===== config.mk =====
export PLATFORM = ihp-sg13g2
export DESIGN_NAME = alu_arbiter
export DESIGN_NICKNAME = d
export VERILOG_FILES = /design/src/rtl/alu_arbiter.sv
export SDC_FILE = /design/constraint.sdc
export NUM_CORES = 1
export LEC_CHECK = 0
export CAP_MARGIN = 0
export CORE_MARGIN = 24
export CORE_UTILIZATION = 35
export DETAILED_ROUTE_END_ITERATION = 10
export DONT_BUFFER_PORTS = 1
export GPL_ROUTABILITY_DRIVEN = 0
export HOLD_SLACK_MARGIN = 0.08
export MAX_ROUTING_LAYER = Metal4
export PLACE_DENSITY = 0.55
export SYNTH_ARGS = -nofsm -noshare
export SYNTH_HDL_FRONTEND = slang
export SYNTH_SLANG_ARGS = --single-unit

===== constraint.sdc =====
create_clock -name clk -period 0.85 [get_ports clk]
set_input_delay 0.0425 -clock clk [delete_from_list [all_inputs] [get_ports clk]]
set_output_delay 0.0425 -clock clk [all_outputs]
set_load 0.01 [all_outputs]

===== src/rtl/alu_arbiter.sv =====
// Two-requester front end for a shared combinational ALU: IDLE grants one request, EXEC drives the ALU, RESP holds the result.
// Define ALU_ARB_RR_EN for round-robin arbitration; the default build uses fixed priority with req0 winning ties.
module alu_arbiter #(
    parameter int unsigned XLEN = 32
) (
    input  logic            clk,
    input  logic            rst_n,
    input  logic            req0_valid,
    output logic            req0_ready,
    input  logic [2:0]      req0_opcode,
    input  logic            req0_signal,
    input  logic [XLEN-1:0] req0_a,
    input  logic [XLEN-1:0] req0_b,
    input  logic            req1_valid,
    output logic            req1_ready,
    input  logic [2:0]      req1_opcode,
    input  logic            req1_signal,
    input  logic [XLEN-1:0] req1_a,
    input  logic [XLEN-1:0] req1_b,
    output logic            alu_enable_n,
    output logic [2:0]      alu_opcode,
    output logic            alu_signal,
    output logic [XLEN-1:0] alu_a,
    output logic [XLEN-1:0] alu_b,
    input  logic [XLEN-1:0] alu_result,
    output logic            rsp_valid,
    input  logic            rsp_ready,
    output logic            rsp_id,
    output logic [XLEN-1:0] rsp_result,
    output logic            busy
);

    typedef enum logic [1:0] {
        IDLE,
        EXEC,
        RESP
    } state_t;

    state_t          state_q;
    logic [2:0]      op_q;
    logic            sig_q;
    logic [XLEN-1:0] a_q;
    logic [XLEN-1:0] b_q;
    logic            id_q;
    logic [XLEN-1:0] res_q;
    logic            rsp_id_q;
    logic            rsp_valid_q;
    logic            alu_en_n_q;
    logic            busy_q;

`ifdef ALU_ARB_RR_EN
    // Set means req1 is favoured when both requesters are valid.
    logic            prio_q;
`endif

    logic            gnt0;
    logic            gnt1;
    logic            accept;
    logic [2:0]      op_d;
    logic            sig_d;
    logic [XLEN-1:0] a_d;
    logic [XLEN-1:0] b_d;

    // Grants are gated by rst_n so no ready is raised while reset is held.
    always_comb begin
        gnt0 = 1'b0;
        gnt1 = 1'b0;
        if (rst_n && (state_q == IDLE)) begin
`ifdef ALU_ARB_RR_EN
            if (req0_valid && (!req1_valid || !prio_q)) begin
                gnt0 = 1'b1;
            end else if (req1_valid) begin
                gnt1 = 1'b1;
            end
`else
            if (req0_valid) begin
                gnt0 = 1'b1;
            end else if (req1_valid) begin
                gnt1 = 1'b1;
            end
`endif
        end
    end

    assign accept = gnt0 | gnt1;

    always_comb begin
        op_d  = req0_opcode;
        sig_d = req0_signal;
        a_d   = req0_a;
        b_d   = req0_b;
        if (gnt1) begin
            op_d  = req1_opcode;
            sig_d = req1_signal;
            a_d   = req1_a;
            b_d   = req1_b;
        end
    end

    always_ff @(posedge clk or negedge rst_n) begin
        if (!rst_n) begin
            state_q     <= IDLE;
            op_q        <= '0;
            sig_q       <= 1'b0;
            a_q         <= '0;
            b_q         <= '0;
            id_q        <= 1'b0;
            res_q       <= '0;
            rsp_id_q    <= 1'b0;
            rsp_valid_q <= 1'b0;
            alu_en_n_q  <= 1'b1;
            busy_q      <= 1'b0;
`ifdef ALU_ARB_RR_EN
            prio_q      <= 1'b0;
`endif
        end else begin
            case (state_q)
                IDLE: begin
                    if (accept) begin
                        op_q       <= op_d;
                        sig_q      <= sig_d;
                        a_q        <= a_d;
                        b_q        <= b_d;
                        id_q       <= gnt1;
                        state_q    <= EXEC;
                        alu_en_n_q <= 1'b0;
                        busy_q     <= 1'b1;
`ifdef ALU_ARB_RR_EN
                        prio_q     <= gnt0;
`endif
                    end
                end
                EXEC: begin
                    res_q       <= alu_result;
                    rsp_id_q    <= id_q;
                    rsp_valid_q <= 1'b1;
                    alu_en_n_q  <= 1'b1;
                    state_q     <= RESP;
                end
                RESP: begin
                    if (rsp_ready) begin
                        rsp_valid_q <= 1'b0;
                        busy_q      <= 1'b0;
                        state_q     <= IDLE;
                    end
                end
                default: begin
                    rsp_valid_q <= 1'b0;
                    alu_en_n_q  <= 1'b1;
                    busy_q      <= 1'b0;
                    state_q     <= IDLE;
                end
            endcase
        end
    end

    assign req0_ready   = gnt0;
    assign req1_ready   = gnt1;
    assign alu_enable_n = alu_en_n_q;
    assign alu_opcode   = op_q;
    assign alu_signal   = sig_q;
    assign alu_a        = a_q;
    assign alu_b        = b_q;
    assign rsp_valid    = rsp_valid_q;
    assign rsp_id       = rsp_id_q;
    assign rsp_result   = res_q;
    assign busy         = busy_q;

endmodule


======== Word-level counts from Yosys, hierarchy flattened ========
Cells that the tools add are included.
word-level totals
  bits in registers ....................... 107
  latch bits .............................. 0
  bits in writable memories ............... 0
  bits in read-only memories .............. 0
  input port bits ......................... 173
  output and inout bits ................... 106
  word-level logic and storage cells ...... 44
  memories ................................ 0
cells by class
  $add $sub $neg .......................... 0
  $mul .................................... 0
  div/mod/pow operators ................... 0
  order comparisons ....................... 0
  equality and inequality tests ........... 4
  shifts and indexed selects .............. 0
  mux-type cells .......................... 18
  bitwise logic cells ..................... 4
  reductions and logical operators ........ 7
operators by type and width
  kind                                                              count
  32-bit two-way mux                                                2
  1-bit two-way mux                                                 9
  2-bit AND reduction                                               4
  1-bit case mux with 3 select lines                                2
  2-bit case mux with 3 select lines                                1
  2-bit two-way mux                                                 2
  2-bit != test (second input constant)                             2
  3-bit two-way mux                                                 1
  1-bit NOT                                                         3
  3-bit AND reduction                                               1
  2-bit by 1-bit == test with 1-bit output (second input constant)  1
  2-bit == test (second input constant)                             1
  2-bit logical NOT                                                 1
  1-bit case mux with 2 select lines                                1
  1-bit logical AND                                                 1
  1-bit OR                                                          1

======== Longest topological paths before layout ========
Gate-level depths: netlist of run 1.
  depth after elaboration ................. 6
  mapped depth ............................ 7
  mapped depth without buffers ............ 3

======== Least setup slack after synthesis of run 1 ========
Ideal clock, no wire load.
  path kind ............................... register -> register
  start point ............................. register state_q[1]
  end point ............................... register a_q[0] (netlist: alu_a[0])
  library setup time ...................... 132 ps
  arrival time ............................ 714 ps
  data required time ...................... 718 ps
  slack ................................... 5 ps
  stages on the path, launching flop included .. 7
  buffers on the path ..................... 3
  clock period less this slack ............ 845 ps
  cells stage by stage .................... dfrbpq_1 > nand2b_2 > buf_8 > buf_16 > buf_16 > o21ai_1 > nand4_1
between the ends
  longest elaborated chain between the ends .. 5
  elaborated cells on any way between the ends .. 7
  classes of those cells .................. 3 x mux; 1 x bitwise; 3 x reduce/logical
ends and longest elaborated chain
  what                                  RTL line  RTL
  start: declaration                    39        state_t state_q;
  start signal: assignment              102       state_q <= IDLE;
  start signal: assignment              125       state_q <= EXEC;
  start signal: assignment              138       state_q <= RESP;
  2-bit logical NOT *                   68, 117
  1-bit logical AND                     68        if (rst_n && (state_q == IDLE)) begin
  1-bit two-way mux                     68
  1-bit OR                              85        assign accept = gnt0 | gnt1;
  2-bit AND reduction (no source line)  --
  end signal: assignment                105       a_q <= '0;
  end signal: assignment                122       a_q <= a_d;
  end: declaration                      42        logic [XLEN-1:0] a_q;
Every way passes the cells marked *; elsewhere a longest branch is shown, timed or not.
A chain may end at the register's enable or synchronous reset.

======== Worst setup path after layout of run 1 ========
  start point ............................. register state_q[0]
  end point ............................... register b_q[9] (netlist: alu_b[9])
between the ends
  longest elaborated chain between the ends .. 5
  elaborated cells on any way between the ends .. 7
  classes of those cells .................. 3 x mux; 1 x bitwise; 3 x reduce/logical
ends and longest elaborated chain
  what                                  RTL line  RTL
  2-bit logical NOT *                   68, 117
  1-bit logical AND                     68
  1-bit two-way mux                     68
  1-bit OR                              85
  2-bit AND reduction (no source line)  --
  end signal: assignment                106       b_q <= '0;
  end signal: assignment                123       b_q <= b_d;
  end: declaration                      43        logic [XLEN-1:0] b_q;
Marks and branches as above.

==> metrics.cfg, run 1 <==
[clock_tree]
cts_sinks = 107
clk_pin_slew_worst_paths_ns = 0.03
cts_buffers = 17
tritoncts = built
cts-root-buf = buf_8
clock_path_buffers = 2
cts_max_level = 4
insertion_delay_ns = 0.31

[critical_path]
critPathBufInv = 5
endpoint_kind = flop
slowest_delay_ns = 0.19
slowest_stage = dfrbpq_2
crit_family = buffers and inverters
crit_fanout = 7
r2r-end = alu_b[9]
crit_required_ns = 1.00
critical_path.startpoint = state_q[0]
path_cells = buf_8 > buf_2 > buf_8 > buf_8 > buf_8 > o21ai_1 > nand4_1
critPathKind = flop to flop
cpMostUsedCell = buf_8
r2r_slack_ns = -0.20
crit_path_start_kind = flop
r2r_cells = 7
crit_arrival_ns = 1.20
r2r_start = state_q[0]

[finish]
ff_latch_area_sq_um = 5250
stdcell_count = 886
multiInputGateArea_sq_um = 4160
synthToLayoutAreaGrowth_pct = 56.5
postLayoutCoreUtil_pct = 56.0
drive_above_1_share_pct = 16.9
fill_cells = 1441
finalNetCount = 1056
diodes = 0

[synth]
synth_top_cell_by_area = dfrbpq_1
synth.avg_cell_area_sq_um = 18.1
synthCells = 582
synth_seq_area_share_pct = 49.9
netlist_area_sq_um = 10500
yosysUniqueCellTypes = 24
synth_warnings = 1
synth_area_leaders = dfrbpq_1 (50%), nand4_1 (14%), nand3_1 (12%)
synth_commonest_cells = nand3_1 (136), nand4_1 (136), dfrbpq_1 (107)
synth_top_flop_cell = dfrbpq_1
syn_nets = 755
synth-seq-cells = 107
synth_top_area_share_pct = 49.9

[grt]
antenna_found_initial = 0
grt_pass1_wl_um = 49500
grt_util_all_layers_pct = 12.6
grt_max_degree = 110
grt_pass1_vias = 6124
grt_overflow = 0

[placement]
dp_hpwl_um = 24700
portBuffers = 0
dp_cells = 663

[pwr]
ir_worst_vdd_v = 0.0132
p_switching_mw = 5.61
pwr-share-seq_pct = 56.3
internal-power_mw = 16.0
powerDensity_nw_per_um2 = 1320
clkPwrFrac_pct = 20.1
leakagePower_nw = 1010
comb_power_share_pct = 23.6
swShare_pct = 25.9

[floorplan]
io_pins = 279
die_x_um = 221
die_h_um = 221
num_rows = 45
dieArea_sq_um = 49000
core-area_sq_um = 29400
initial_core_util_pct = 35.7
tap_cells = 0

[route]
num_vias = 6373
wire_per_inst_um = 40.1
drc = 0
drtIter0Drc = 539
drtPass1Iterations = 5
wl_um = 35500
ant_nets = 0
vias_per_cell = 7.19

[timing]
setup_violations = 106
tightest_slew_ns = 0.190
whs_ns = -0.148
grt_setup_unrepaired = true
fin_crit_sh_pct = 123
drv_fanout = 1
period_needed_ns = 1.05
clock_skew_ns = 0.0171
fin_ws_ns = -0.197
max_slew_margin_pct = 92.4
slew_violations = 0
fmax_mhz = 955
hold_viol_final = 107

[flow_run]
max_cap_violations = 0

[run_status]
status = finished with violations
violations = negative hold slack, max-fanout violations, negative setup slack

[worst_hold_path]
min_path_type = primary input to asynchronous set/reset pin

[logic make-up after synthesis]
| group | synth area share [%] |
|---|---|
| buf+inv | 10.8 |
| compound gates | 6.44 |
| flops | 49.9 |
| mux | 5.70 |
| simple gates | 27.2 |
[cells in the final DEF, fill, tap and decap left out, types with 2 or more instances in the layout]
master         count
nand3_1          136
dfrbpq_1         105
nand4_1          136
buf_2             31
buf_8             57
dfrbpq_2           2
buf_1             64
nand2b_1           3
nor2b_2            4
nor2_1             2
o21ai_1           71
dlygate4sd3_1    172
buf_16            44
buf_4              6
mux2_1            33
inv_1             10
[how the worst max path moves through the flow]
stage	endpoint	slack [ns]	cells after the start
3_5_place_dp	alu_b[10]	-0.25	7
6_report	alu_b[9]	-0.20	7
5_1_grt	alu_a[24]	-0.26	8
2_1_floorplan	alu_a[0]	0.005	6
4_1_cts	req0_ready	-0.20	6
3_3_place_gp	rsp_result[13]	-0.15	5
[state kept, by name (all words and copies together), names as in the netlist]
name	cells
id_q	1
busy	1
alu_opcode	3
rsp_valid	1
alu_b	32
alu_signal	1
alu_enable_n	1
state_q	2
rsp_result	32
rsp_id	1
alu_a	32
[worst register-to-register path: cells and delay by family, from the launching register on]
| family | cells | stage delay, ns |
|---|---|---|
| buffers and inverters | 5 | 0.43 |
| flip-flops | 1 | 0.19 |
| AO/OA/AOI/OAI | 1 | 0.12 |
| AND/OR/NAND/NOR | 1 | 0.15 |
[cell type report]
class	instances	share of cell area, %
sequential	107	31.9
timing repair buffer	357	37.9
clock buffer	17	4.56
clock inverter	5	0.165
multi-input combinational	394	25.3
inverter	6	0.210
[power by group through the flow]
stage	Combinational (mW)	Sequential (mW)	Clock, mW
floorplan	2.63	11.4	0
global placement	3.38	12.2	0
detailed placement	3.52	12.2	0
CTS	4.70	12.2	4.43
global route	5.47	12.4	4.59
finish	5.11	12.2	4.34
[what timing repair did]
item                                    4_1_cts  5_1_grt
hold buffers                                143       29
hold endpoints to repair                    212      138
endpoints found under the setup margin      105      108
setup buffers                                27       12
gates resized for setup                     109       29
cloned                                        0        0
pin swaps                                   115       39
[stage by stage]
step / instance area, sq um / worst slack, ns / TNS (ns) / power [mW]
after floorplan: 10500 / 0.00459 / 0 / 14.0
after global placement: 11300 / -0.149 / -10.54 / 15.6
after detailed placement: 11300 / -0.253 / -11.93 / 15.8
after CTS: 15700 / -0.200 / -12.47 / 21.3
after global routing: 16400 / -0.260 / -17.60 / 22.5
final: 16400 / -0.197 / -11.98 / 21.6
[metal layers]
metal / vias up / wire (um) / track usage, %
Metal1: 2932 / - / -
Metal2: 3044 / 17300 / 22.4
Metal3: 397 / 15700 / 14.4
Metal4: 0 / 2570 / 0.617
Metal5: - / 0 / -
Note: power is estimated with default switching activity, not from simulation.
==> run 2: changes to the inputs <==
--- a/config.mk
+++ b/config.mk
@@ -6,12 +6,13 @@
 export NUM_CORES = 1
 export LEC_CHECK = 0
 export CAP_MARGIN = 0
+export CORE_ASPECT_RATIO = 0.7
 export CORE_MARGIN = 24
 export CORE_UTILIZATION = 35
 export DETAILED_ROUTE_END_ITERATION = 10
 export DONT_BUFFER_PORTS = 1
 export GPL_ROUTABILITY_DRIVEN = 0
-export HOLD_SLACK_MARGIN = 0.08
+export HOLD_SLACK_MARGIN = 0.05
 export MAX_ROUTING_LAYER = Metal4
 export PLACE_DENSITY = 0.55
 export SYNTH_ARGS = -nofsm -noshare
==> run 2 against run 1 <==
Compared with the run above: the run still ends with negative hold slack, max-fanout violations, negative setup slack unresolved; fmax grew 3.5%; sequential power hardly changed; worst setup slack improved by 0.036 ns; clock skew decreased by 0.0053 ns; via count is 0.30% lower; clock power barely moved; register-to-register slack better by 0.04 ns; power rose by 0.89%; critical endpoint is now alu_b[24].
==> metrics.cfg, run 2 (same netlist as run 1, synthesis figures left out) <==
[timing]
whs_ns = -0.143  ; +0.00528 ns
fmax_mhz = 988  ; +3.5%
slew_violations = 0  ; unchanged
hold_viol_final = 107  ; unchanged
period_needed_ns = 1.01  ; -0.0355 ns
tightest_slew_ns = 0.182  ; -0.00877 ns
drv_fanout = 1  ; unchanged
setup_violations = 102  ; -3.8%
clock_skew_ns = 0.0118  ; -0.00526 ns
fin_crit_sh_pct = 119  ; -4.2 points
fin_ws_ns = -0.162  ; +0.0355 ns
max_slew_margin_pct = 92.8  ; +0.35 points
grt_setup_unrepaired = true

[finish]
layout_commonest_cell = dlygate4sd3_1
finalNetCount = 1053  ; -0.28%
diodes = 0  ; unchanged
synthToLayoutAreaGrowth_pct = 58.3
layout_common_cells = dlygate4sd3_1 (171), nand4_1 (136), nand3_1 (136)
fin_area_sq_um = 16600  ; +1.1%
drive_above_1_share_pct = 17.2  ; +0.28 points
fill_cells = 1385  ; -3.9%

[grt]
grt_util_all_layers_pct = 12.7  ; +0.085 points
grt_pass1_vias = 6104  ; -0.33%
grt_max_degree = 110  ; unchanged
grt_overflow = 0  ; unchanged
grt_pass1_wl_um = 50400  ; +1.8%
antenna_found_initial = 0  ; unchanged

[critical_path]
critPathKind = flop to flop
crit_path_start_kind = flop
endpoint_kind = flop
crit_required_ns = 1.00  ; about the same
crit_arrival_ns = 1.16  ; -0.04 ns
crit_fanout = 8  ; +1

[floorplan]
num_rows = 37  ; -18%
tap_cells = 0  ; unchanged
io_pins = 279  ; unchanged
dieArea_sq_um = 49200  ; +0.54%
core-area_sq_um = 28900  ; -1.6%
initial_core_util_pct = 36.3  ; +0.57 points
die_x_um = 255  ; +15%
die_h_um = 193  ; -13%

[placement]
portBuffers = 0  ; unchanged
dp_hpwl_um = 25300  ; +2.6%
placed_area_sq_um = 11400  ; +0.62%
dp_slack_ns = -0.201  ; +0.0524 ns

[clock_tree]
clock_path_buffers = 2  ; unchanged
clk_pin_slew_worst_paths_ns = 0.03  ; about the same
cts_sinks = 107  ; unchanged
cts_max_level = 4  ; unchanged
cts_buffers = 17  ; unchanged
cts-root-buf = buf_8
tritoncts = built
insertion_delay_ns = 0.31  ; about the same

[route]
ant_nets = 0  ; unchanged
num_vias = 6354  ; -0.30%
vias_per_cell = 7.20  ; about the same
drtPass1Iterations = 5  ; unchanged
wire_per_inst_um = 41.2  ; +2.9%
drtIter0Drc = 511  ; -5.2%
drc = 0  ; unchanged
wl_um = 36400  ; +2.6%

[worst_hold_path]
min_path_type = primary input to asynchronous set/reset pin

[pwr]
ir_worst_vdd_v = 0.0132  ; +0.50%
powerDensity_nw_per_um2 = 1310  ; -0.24%
p_total_mw = 21.8  ; +0.89%
leakagePower_nw = 980  ; -3.1%

[run_status]
status = finished with violations
violations = negative hold slack, max-fanout violations, negative setup slack

[flow_run]
max_cap_violations = 0  ; unchanged

-- run 2: area by class of cell --
cell class / count / area [sq um] / share of cell area (%)
multi-input combinational: 394 / 4150 / 25.0
timing repair buffer: 354 / 6420 / 38.6
clock inverter: 5 / 27.2 / 0.164
inverter: 6 / 36.3 / 0.218
clock buffer: 17 / 749 / 4.50
sequential: 107 / 5250 / 31.5
-- run 2: where the power goes --
part           internal (mW)  total, mW  switching (mW)
clock                   2.84       4.37            1.54
combinational           3.31       5.28            1.97
sequential              10.0       12.2            2.15
-- run 2: critical path: stages (launching register included) --
cell and delay (ns):
dfrbpq_2 0.19, nand2b_2 0.14, buf_8 0.12, buf_8 0.08, buf_16 0.07, o21ai_1 0.13
nand4_1 0.12
-- run 2: worst paths after layout --
check / start / end / slack (ns) / cells past startpoint
max reg2reg: state_q[1] / alu_b[24] / -0.16 / 6
max: state_q[1] / alu_b[24] / -0.16 / 6
min in group clk: req0_valid / req1_ready / 0.12 / 1
min: rst_n / alu_a[4] / -0.14 / 0
min reg2reg: alu_enable_n / alu_enable_n / 0.30 / 2
max in group asynchronous: rst_n / alu_b[2] / 0.91 / 0
-- run 2: timing repair --
action	CTS	global route
gates cloned	0	0
pin swaps	62	74
gates resized for setup	65	85
setup buffers	16	28
hold buffers	139	32
endpoints found under the setup margin	103	108
endpoints found under the hold margin	188	75
-- run 2: routing by layer --
layer	global-route usage, %	wire [um]
Metal2	22.5	18800
Metal3	14.7	15700
Metal4	0.234	1920
Metal5	-	0
-- run 2: per-stage QoR --
step / setup TNS (ns) / hold WS (ns) / util [%] / std cells
finish: -7.64 / -0.143 / 57.5 / 883
global route: -13.45 / -0.106 / 57.5 / 883
CTS: -7.42 / -0.104 / 52.0 / 828
detailed placement: -11.37 / 0.144 / 39.4 / 652
global placement: -9.76 / 0.144 / 39.4 / 651
floorplan: 0 / 0.123 / - / 582
==> run 3: changes to the inputs <==
--- a/config.mk
+++ b/config.mk
@@ -15,6 +15,7 @@
 export HOLD_SLACK_MARGIN = 0.05
 export MAX_ROUTING_LAYER = Metal4
 export PLACE_DENSITY = 0.55
+export SLEW_MARGIN = 15
 export SYNTH_ARGS = -nofsm -noshare
 export SYNTH_HDL_FRONTEND = slang
 export SYNTH_SLANG_ARGS = --single-unit
==> constraint.sdc (replaced) <==
create_clock -name clk -period 0.85 [get_ports clk]
set_input_delay 0.0425 -clock clk [delete_from_list [all_inputs] [get_ports clk]]
set_output_delay 0.0425 -clock clk [all_outputs]
set_load 0.005 [all_outputs]
==> run 3 against run 2 <==
Compared with the run above: the flow still finishes with violations (negative hold slack, max-fanout violations, negative setup slack); first-iteration DRC count rose by 22%; largest cell class unchanged; count of clock-buffer cells in the layout did not move; critical path depth fell by 1.
==> metrics.cfg, run 3 (same netlist as run 1, synthesis figures left out) <==
[run_status]
status = finished with violations
violations = negative hold slack, max-fanout violations, negative setup slack

[timing]
period_needed_ns = 1.01  ; -0.000768 ns
drv_fanout = 3  ; +2
slew_violations = 0  ; unchanged
fin_crit_sh_pct = 119  ; about the same
setup_violations = 127  ; +25%
hold_viol_final = 67  ; -37%
tightest_slew_ns = 0.677  ; +0.495 ns
grt_setup_unrepaired = true
setup_tns_ns = -8.80  ; -1.15 ns
fmax_mhz = 989  ; about the same
fin_ws_ns = -0.161  ; +0.000768 ns
whs_ns = -0.126  ; +0.0169 ns
clock_skew_ns = 0.00445  ; -0.00738 ns
max_slew_margin_pct = 73.0  ; -20 points

[critical_path]
critPathKind = flop to flop
crit_arrival_ns = 1.15  ; about the same
endpoint_kind = flop
crit_fanout = 6  ; -2
crit_family = simple AND/OR/NAND/NOR gates
slowest_delay_ns = 0.19  ; about the same
slowest_stage = dfrbpq_2
critPathBufInv = 2  ; -1
path_cells = nand2b_2 > buf_8 > buf_1 > o21ai_1 > nand4_1
crit_required_ns = 0.99  ; about the same
crit_path_start_kind = flop

[finish]
layout_common_cells = dlygate4sd3_1 (174), nand4_1 (136), nand3_1 (136)
fin_area_sq_um = 16100  ; -3.5%
layout_commonest_cell = dlygate4sd3_1
drive_above_1_share_pct = 16.1  ; -1.2 points
finalNetCount = 1048  ; -0.47%
synthToLayoutAreaGrowth_pct = 52.8
diodes = 0  ; unchanged

[route]
wl_um = 36400  ; -0.20%
vias_per_cell = 7.21  ; +0.16%
drtIter0Drc = 623  ; +22%
ant_nets = 0  ; unchanged
num_vias = 6328  ; -0.41%
drc = 0  ; unchanged
drtPass1Iterations = 5  ; unchanged
wire_per_inst_um = 41.4  ; +0.37%

[pwr]
internal-power_mw = 15.7  ; -2.6%
comb_power_share_pct = 23.0  ; -1.2 points
pwr-share-seq_pct = 56.2  ; +0.4 points
p_switching_mw = 5.22  ; -7.8%
clkPwrFrac_pct = 20.8  ; +0.8 points
swShare_pct = 24.9  ; -1.0 points
p_total_mw = 21.0  ; -4.0%
ir_worst_vdd_v = 0.0223  ; +69%
powerDensity_nw_per_um2 = 1310  ; -0.49%
leakagePower_nw = 992  ; +1.2%

[flow_run]
max_cap_violations = 0  ; unchanged

[placement]
dp_hpwl_um = 25900  ; +2.1%
portBuffers = 0  ; unchanged
placed_area_sq_um = 11500  ; +0.59%

[floorplan]
die_h_um = 193  ; unchanged
num_rows = 37  ; unchanged
core-area_sq_um = 28900  ; unchanged
die_x_um = 255  ; unchanged
io_pins = 279  ; unchanged
dieArea_sq_um = 49200  ; unchanged
initial_core_util_pct = 36.3  ; unchanged
tap_cells = 0  ; unchanged

[clock_tree]
cts_max_level = 4  ; unchanged
tritoncts = built
cts_buffers = 17  ; unchanged
clk_pin_slew_worst_paths_ns = 0.03  ; about the same
cts_sinks = 107  ; unchanged
insertion_delay_ns = 0.30  ; about the same
cts-root-buf = buf_8
clock_path_buffers = 2  ; unchanged

[grt]
grt_overflow = 0  ; unchanged
grt_max_degree = 110  ; unchanged
grt_pass1_vias = 6184  ; +1.3%
grt_pass1_wl_um = 51500  ; +2.1%
grt_util_all_layers_pct = 12.9  ; +0.21 points
antenna_found_initial = 0  ; unchanged

[worst_hold_path]
min_path_type = primary input to asynchronous set/reset pin

run 3: final cells by class:
cell class	instances	area, sq um
fillers	1446	12900
repair buffers	349	5840
flip-flops and latches	107	5250
multi-input cells	394	4160
clock buffers	17	749
inverters	6	34.5
clock inverters	5	27.2
run 3: worst reg2reg max path: stages, from the launching register on:
cell and delay, ns:
dfrbpq_2 0.19, nand2b_2 0.18, buf_8 0.13, buf_1 0.07, o21ai_1 0.12, nand4_1 0.16
run 3: power groups by stage:
stage	logic [mW]	registers [mW]	clock network [mW]
global placement	3.47	11.8	0
detailed placement	3.60	11.9	0
global route	5.21	12.0	4.63
floorplan	2.63	10.9	0
CTS	4.27	11.8	4.44
finish	4.82	11.8	4.36
run 3: timing repair:
item | 4_1_cts | 5_1_grt
gates resized for setup | 47 | 30
cloned | 0 | 0
endpoints found under the hold margin | 204 | 55
pin swaps | 70 | 51
setup buffers | 23 | 14
hold buffers | 139 | 35
setup endpoints to repair | 105 | 107
run 3: final timing paths:
| path | endpoint | startpoint | cells after the start | slack (ns) |
|---|---|---|---|---|
| min in group clk | req1_ready | req0_valid | 1 | 0.12 |
| setup / recovery | alu_a[27] | state_q[1] | 5 | -0.16 |
| hold reg to reg | alu_enable_n | alu_enable_n | 2 | 0.30 |
| hold / removal | rsp_result[1] | rst_n | 0 | -0.13 |
| setup reg to reg | alu_a[27] | state_q[1] | 5 | -0.16 |
| max in group asynchronous | alu_b[24] | rst_n | 1 | -0.02 |
run 3: metrics by stage:
stage,cells,worst slack [ns],utilization (%)
2_1_floorplan,582,0.00459,-
3_5_place_dp,651,-0.184,39.6
3_3_place_gp,651,-0.182,39.6
6_report,878,-0.161,55.5
5_1_grt,878,-0.242,55.5
4_1_cts,831,-0.132,51.7
run 3: routing by layer:
metal | wire (um) | GRT usage (%) | up-vias
Metal3 | 16100 | 15.2 | 319
Metal1 | - | - | 2901
Metal4 | 1700 | 0.0540 | 0
Metal5 | 0 | - | -
Metal2 | 18600 | 22.8 | 3108
